`config.mk`:
```
export PLATFORM = ihp-sg13g2
export DESIGN_NAME = pipeline_ctrl
export DESIGN_NICKNAME = d
export VERILOG_FILES = /design/src/rtl/pipeline_ctrl.sv
export SDC_FILE = /design/constraint.sdc
export NUM_CORES = 1
export LEC_CHECK = 0
export BUFFER_PORTS_ARGS = -buffer_cell sg13g2_buf_2
export CAP_MARGIN = 20
export CORE_MARGIN = 24
export CORE_UTILIZATION = 60
export DETAILED_ROUTE_END_ITERATION = 8
export PLACE_DENSITY = 0.86
export SETUP_SLACK_MARGIN = 0.5
export SYNTH_ARGS = -nofsm -noshare
export SYNTH_HDL_FRONTEND = slang
export SYNTH_SLANG_ARGS = --single-unit
```
`constraint.sdc`:
```
create_clock -name i_clk -period 3.05 [get_ports i_clk]
set_input_delay 0.305 -clock i_clk [delete_from_list [all_inputs] [get_ports i_clk]]
set_output_delay 0.305 -clock i_clk [all_outputs]
set_load 0.03 [all_outputs]
```
`src/rtl/pipeline_ctrl.sv`:
```
// Hazard controller for an in-order pipeline: per-stage dependency flags become
// stalls, bubbles and flushes, with redirect deferral, trap flush, init flush and a stall watchdog.
module pipeline_ctrl #(
    parameter int NSTAGES     = 4,
    parameter int CNT_W       = 32,
    parameter int WD_LIMIT    = 1024,
    parameter int INIT_CYCLES = 2
) (
    input  logic                       i_clk,
    input  logic                       i_reset,
    input  logic [NSTAGES-1:0]         i_dep,
    input  logic                       i_redirect,
    input  logic [$clog2(NSTAGES)-1:0] i_redirect_stage,
    input  logic                       i_trap,
    input  logic                       i_cnt_clear,
    output logic [NSTAGES-1:0]         o_stall,
    output logic [NSTAGES-1:0]         o_flush,
    output logic [NSTAGES-2:0]         o_bubble,
    output logic                       o_redirect_pending,
    output logic                       o_init,
    output logic                       o_watchdog,
    output logic [CNT_W-1:0]           o_stall_cycles,
    output logic [CNT_W-1:0]           o_flush_events
);
    localparam int KW = $clog2(NSTAGES);
    localparam int WW = $clog2(WD_LIMIT + 1);
    localparam int IW = (INIT_CYCLES > 0) ? $clog2(INIT_CYCLES + 1) : 1;
    localparam logic [WW-1:0] WD_MAX    = WW'(WD_LIMIT);
    localparam logic [IW-1:0] INIT_LOAD = IW'(INIT_CYCLES);

    logic [IW-1:0]    init_cnt_q, init_cnt_d;
    logic             pend_q, pend_d;
    logic [KW-1:0]    pend_k_q, pend_k_d;
    logic [WW-1:0]    wd_cnt_q, wd_cnt_d;
    logic             watchdog_q, watchdog_d;
    logic [CNT_W-1:0] stall_cycles_q, stall_cycles_d;
    logic [CNT_W-1:0] flush_events_q, flush_events_d;

    logic               init_active;
    logic [NSTAGES-1:0] s;
    logic [NSTAGES-1:0] flush;
    logic [KW-1:0]      k;
    logic               blocked;
    logic               flush_evt;

    always_comb begin
        // s[i]: stage i must hold because it or any older stage cannot complete
        s[NSTAGES-1] = i_dep[NSTAGES-1];
        for (int i = NSTAGES - 2; i >= 0; i--) begin
            s[i] = i_dep[i] | s[i+1];
        end

        init_active = (init_cnt_q != '0);

        // a younger new redirect never displaces an older deferred one
        if (i_redirect && (!pend_q || (i_redirect_stage >= pend_k_q))) begin
            k = i_redirect_stage;
        end else begin
            k = pend_k_q;
        end

        blocked = 1'b0;
        for (int i = 0; i < NSTAGES - 1; i++) begin
            if (k == KW'(i)) blocked = s[i+1];
        end

        flush     = '0;
        flush_evt = 1'b0;
        pend_d    = pend_q;
        pend_k_d  = pend_k_q;
        if (init_active) begin
            flush = '1;
        end else if (i_trap) begin
            flush     = {1'b0, {(NSTAGES-1){1'b1}}};
            flush_evt = 1'b1;
            pend_d    = 1'b0;
        end else if (i_redirect || pend_q) begin
            if (blocked) begin
                pend_d   = 1'b1;
                pend_k_d = k;
            end else begin
                for (int i = 0; i < NSTAGES; i++) begin
                    if (KW'(i) < k) flush[i] = 1'b1;
                end
                flush_evt = 1'b1;
                pend_d    = 1'b0;
            end
        end

        o_flush = flush;
        o_stall = s & ~flush;
        for (int i = 0; i < NSTAGES - 1; i++) begin
            o_bubble[i] = s[i] & ~s[i+1] & ~flush[i+1];
        end

        init_cnt_d     = init_active ? (init_cnt_q - IW'(1)) : init_cnt_q;
        wd_cnt_d       = wd_cnt_q;
        watchdog_d     = watchdog_q;
        stall_cycles_d = stall_cycles_q;
        flush_events_d = flush_events_q;
        if (!init_active) begin
            if (o_stall[0]) begin
                wd_cnt_d = (wd_cnt_q == WD_MAX) ? wd_cnt_q : (wd_cnt_q + WW'(1));
            end else begin
                wd_cnt_d = '0;
            end
            watchdog_d = (wd_cnt_d == WD_MAX);
            if (o_stall[0]) stall_cycles_d = stall_cycles_q + CNT_W'(1);
            if (flush_evt)  flush_events_d = flush_events_q + CNT_W'(1);
        end
        if (i_cnt_clear) begin
            stall_cycles_d = '0;
            flush_events_d = '0;
        end
    end

    always_ff @(posedge i_clk or negedge i_reset) begin
        if (!i_reset) begin
            init_cnt_q     <= INIT_LOAD;
            pend_q         <= 1'b0;
            pend_k_q       <= '0;
            wd_cnt_q       <= '0;
            watchdog_q     <= 1'b0;
            stall_cycles_q <= '0;
            flush_events_q <= '0;
        end else begin
            init_cnt_q     <= init_cnt_d;
            pend_q         <= pend_d;
            pend_k_q       <= pend_k_d;
            wd_cnt_q       <= wd_cnt_d;
            watchdog_q     <= watchdog_d;
            stall_cycles_q <= stall_cycles_d;
            flush_events_q <= flush_events_d;
        end
    end

    assign o_redirect_pending = pend_q;
    assign o_init             = init_active;
    assign o_watchdog         = watchdog_q;
    assign o_stall_cycles     = stall_cycles_q;
    assign o_flush_events     = flush_events_q;

endmodule

```
### After elaboration in Yosys (flattened, before gate mapping)

Index checks and enable logic that the tools add are counted.

* shift operators: 0
* $mul: 0
* eq/ne operators: 5
* div/mod/pow operators: 0
* order comparisons: 4
* bitwise logic cells: 19
* reduce and logical (&&, ||, !) cells: 13
* mux-type cells: 27
* add/sub/neg operators: 4

Operator list (count)
* $mux 32: 6
* $add 32x1->32 const B: 2
* $mux 11: 3
* $eq 11x11->1 const B: 2
* $mux 1: 13
* $add 11x1->11 const B: 1
* $mux 3: 3
* $not 1->1: 8
* $reduce_bool 2->1: 4
* $and 1x1->1: 6
* $reduce_and 2->1: 3
* $and 4x4->4: 1
* $lt 1x2->1 const A: 2
* $mux 4: 1
* $not 4->4: 1
* $reduce_and 4->1: 1
* $or 1x1->1: 3
* $eq 2x1->1 const B: 1
* $eq 2x2->1 const B: 1
* $ge 2x2->1: 1
* $logic_not 2->1: 1
* $logic_or 1x1->1: 2
* $lt 2x2->1 const A: 1
* $mux 2: 1
* 4 further kinds: 4

* logic and storage cells: 79
* ROM bits: 0
* flip-flop bits (word level): 81
* output and inout bits: 78
* memories kept: 0
* RAM bits: 0
* input bits: 11
* latch bits: 0

### Longest topological paths before layout

* depth in word-level cells: 17
* gate-level depth with buffers: 10
* depth with buffers taken out: 7

### Worst setup path after synthesis

OpenSTA, ideal clock, no wires.

* path kind: input to output
* from: input i_redirect
* to: output o_stall[0]
* required time: 2.745 ns
* path slack: 1.469 ns
* data arrival time: 1.276 ns
* path buffers: 3
* stages on the path: 9
* path through: and2_1 > buf_1 > a22oi_1 > and3_1 > a221oi_1 > buf_1 > buf_2 > nand2b_1 > inv_1

* word-level cells in the longest chain between the ends: 12
* elaborated cells on any way between the ends: 17
* classes of those cells: order compare (1); eq/ne (2); mux (9); bitwise (2); reduce/logical (3)

RTL lines
* start, declared: line 12 `input logic i_redirect,`
* $logic_and 1x1->1: line 56 `if (i_redirect && (!pend_q || (i_redirect_stage >= pend_k_q))) begin`
* $mux 2: line 56
* $logic_not 2->1: line 64 `if (k == KW'(i)) blocked = s[i+1];`
* $mux 1 (3 in series): line 64
* $mux 3: line 78 `if (blocked) begin`
* $mux 3 *: line 77 `end else if (i_redirect || pend_q) begin`
* $mux 3 *: line 73 `end else if (i_trap) begin`
* $mux 4 *: line 71 `if (init_active) begin`
* $not 4->4 *: line 91 `o_stall = s & ~flush;`
* $and 4x4->4 *: line 91
* end, declared: line 16 `output logic [NSTAGES-1:0] o_stall,`

Every way passes the cells marked *; elsewhere a longest branch is shown, timed or not.

### Worst setup path in the final report

* from: register pend_q (netlist: o_redirect_pending)
* to: output o_stall[0]

* word-level cells in the longest chain between the ends: 14
* elaborated cells on any way between the ends: 19
* classes of those cells: order compare (1); eq/ne (2); mux (9); bitwise (2); reduce/logical (5)

RTL lines
* start, declared: line 32 `logic pend_q, pend_d;`
* start signal, assigned: line 128 `pend_q <= pend_d;`
* $logic_not 1->1: line 56
* $logic_or 1x1->1: line 56
* $logic_and 1x1->1: line 56
* $mux 2: line 56
* $logic_not 2->1: line 64
* $mux 1 (3 in series): line 64
* $mux 3: line 78
* $mux 3 *: line 77
* $mux 3 *: line 73
* $mux 4 *: line 71
* $not 4->4 *: line 91
* $and 4x4->4 *: line 91

Marks and branches as above.

==> impl_metrics.csv <==
group,metric,value,unit
setup_path,cpPeakStageDelay,0.36,ns
placement,post_dp_cell_area,9720,um2
timing,clock_skew,0.00411,ns
finish,n_antenna_cell,0,
clock_tree,htreeDepth,4,
clock_tree,insertion_delay,0.33,ns
clock_tree,root_buffer,"buf_4",
setup_path,crit_path_cell_trace,"and2_1, a21o_1, or2_1, a221oi_1, buf_1, nand2b_1, inv_1, buf_2",
power_and_ir_drop,peakVddDrop,3.33,mV
floorplanning,die_y,170,um
synth,ys_warn_count,1,
setup_path,start_kind,"register",
detailed_routing,drtPass1Iterations,5,
global_route,grt_max_degree,17,
setup_path,end_kind,"output port",
timing,hold_viol_final,0,
clock_tree,cts_buffer_depth,2,
timing,drv_slew,0,
synth,synth_ff_type,"dfrbpq_1",
timing,finalSetupViolations,0,
floorplanning,fp.coreArea,14200,um2
detailed_routing,via_per_inst,6.54,
finish,nNetsFinal,711,
placement,gp_routability_congestion,0.526,
worst_hold_path,worstHoldStart,"i_redirect",
synth,synthCells,581,
floorplanning,row_count,31,
timing,period_share,0.707,
setup_path,critPathTopFamily,"compound AO/OA/AOI/OAI gates",
setup_path,required,2.74,ns
detailed_routing,wl_metal4,675,um
outcome,violations,"fanout limit",
floorplanning,dieArea,28800,um2
detailed_routing,initialDrtViolationCount,417,
setup_path,cp_max_fo,6,
clock_tree,postCtsResizedCells,0,
detailed_routing,wire_per_inst,24.5,um
timing,setup_tns,0,ns
timing,maxSlewHeadroom,0.808,
detailed_routing,wl,17.5,mm
global_route,antenna_found_initial,0,
outcome,status,"finished, violations left",
global_route,first_global_vias,4480,
floorplanning,start_util,0.624,
detailed_routing,vias,4661,
synth,syn_nets,592,
finish,syn_to_final_growth,14.8,%
detailed_routing,drc_errors,0,
detailed_routing,detail-route-antenna-nets,0,
setup_path,cp_slowest_cell,"a221oi_1",
placement,port_buffers,88,
floorplanning,n_tap_cell,0,
setup_path,path_class,"reg2out",
synth,ys_seq_elements,81,
finish,drive_gt1_frac,0.151,
clock_tree,holdBufCountCts,0,
worst_hold_path,hold_end,"o_redirect_pending",
detailed_routing,wl_metal3,7.34,mm
clock_tree,cts_sinks,81,
clock_tree,cts_setup_buffers,0,
synth,netlist_area,8880,um2
timing,drv_fanout,1,
timing,tightestPinTransition,0.481,ns
setup_path,crit_buf_inv,3,
synth,post_synth_num_cell_types,30,
synth,netlist_top_cells_area,"dfrbpq_1, mux2_1, or3_1, nor2_1, a21oi_1",
synth,synth_seq_area_share,0.447,
timing,max_freq,464,MHz
power_and_ir_drop,p_leak,308,nW
setup_path,timing.rr.end,"o_stall_cycles[21]",
timing,fin_crit,2.16,ns
synth,postSynthAreaPerCell,15.3,um2
timing,rsz0062_at_grt,"no",
setup_path,crit_arrival,1.85,ns
setup_path,timing.rr.start,"init_cnt_q[1]",
worst_hold_path,min_path_type,"in2reg",
clock_tree,cts_made_buffers,17,
clock_tree,path_clk_slew,0.03,ns
power_and_ir_drop,power_density,239,nW/um2
setup_path,rrSetupSlack,1.04,ns
global_route,grtUsageTotal,0.0829,
floorplanning,ios,89,
worst_hold_path,min_path_cells,3,
synth,synth_top_area_frac,0.447,
synth,yosys.area.top_type,"dfrbpq_1",
global_route,gr-total-overflow,0,
finish,postLayoutCellArea,10200,um2
floorplanning,die_w,170,um
detailed_routing,metal2Wirelength,9.49,mm
run,drv_cap,0,
global_route,grt_pass1_wl,28.3,mm
setup_path,r2r_cells,10,
clock_tree,cts_tree,"done",
placement,post-dp-hpwl,13.6,mm
==> area by class of cell <==
type	instances	area (um2)
fill	664	4040
timing repair buffer	148	1230
inverter	22	120
clock inverter	15	81.6
clock buffer	17	392
sequential	81	3970
multi-input combinational	430	4400
==> through the flow <==
stage / power (W) / worst slack (ns) / hold slack, ns / utilization / cells
final: 0.00244 / 0.894 / 0.204 / 0.716 / 713
after floorplan: 0.00168 / 1.47 / 0.239 / - / 581
after global routing: 0.00253 / 0.709 / 0.196 / 0.716 / 713
after detailed placement: 0.00175 / 0.984 / 0.259 / 0.683 / 681
after CTS: 0.00246 / 0.898 / 0.191 / 0.716 / 713
after global placement: 0.00175 / 1.04 / 0.247 / 0.683 / 681
==> metal layers <==
| layer | GRT usage | share of wire | vias up |
|---|---|---|---|
| Metal1 | - | - | 2364 |
| Metal2 | 0.224 | 0.54 | 2151 |
| Metal4 | 0.000939 | 0.039 | 0 |
| Metal3 | 0.119 | 0.42 | 146 |
| Metal5 | 0 | 0 | - |
==> cell usage after synthesis, types with 18 or more instances <==
library cell and n:
dfrbpq_1 81, nor2_1 55, a21oi_1 41, o21ai_1 41
nand2_1 39, or3_1 38, mux2_1 32, buf_1 28
nand3_1 28, nor3_1 27, nor2b_1 23, inv_1 22
nand4_1 21, buf_2 18, nor4_1 18
==> placed cells by master (no fill, tap or decap), types with 21 or more instances in the layout <==
cell / count
or3_1: 38
nand3_1: 28
nand2_1: 39
dfrbpq_1: 81
nand4_1: 21
nor2_1: 55
buf_1: 60
buf_2: 88
nor2b_1: 23
inv_1: 37
nor3_1: 27
a21oi_1: 41
mux2_1: 32
o21ai_1: 41
==> power breakdown <==
part / switching, W / internal (W)
combinational: 0.000157 / 0.0000838
clock: 0.000287 / 0.000410
sequential: 0.0000261 / 0.00148
total: 0.000471 / 0.00197
==> registers in the layout, indices dropped and copies added (netlist names) <==
register	flops
init_cnt_q	2
o_flush_events	32
o_redirect_pending	1
o_stall_cycles	32
o_watchdog	1
pend_k_q	2
wd_cnt_q	11
==> cells by family after synthesis <==
family / Yosys count / share of synthesized area
buffers and inverters: 70 / 0.0580
flip-flops: 81 / 0.447
multiplexers: 32 / 0.0654
XOR/XNOR: 1 / 0.00163
AO/OA/AOI/OAI: 92 / 0.0987
AND/OR/NAND/NOR: 305 / 0.330
==> worst register-to-register path, stage delays in order (launching register included) <==
cell and delay (ns):
dfrbpq_1 0.19, nor2b_1 0.18, inv_1 0.16, nor2_2 0.15, and2_1 0.12, a221oi_1 0.18
buf_1 0.20, buf_1 0.17, buf_1 0.16, nor4_1 0.21, mux2_1 0.20
==> worst max path at each step <==
stage                        startpoint                end  slack (ns)  depth (start not counted)
finish               o_redirect_pending         o_stall[0]        0.89                          8
global route              init_cnt_q[1]         o_stall[0]        0.71                          9
CTS                  o_redirect_pending         o_stall[0]        0.90                          8
detailed placement  i_redirect_stage[0]  o_flush_events[4]        0.98                         10
global placement             i_redirect  o_flush_events[6]        1.04                         10
floorplan                    i_redirect         o_stall[0]        1.47                          9
No activity file was read; power rests on OpenSTA's default activity.
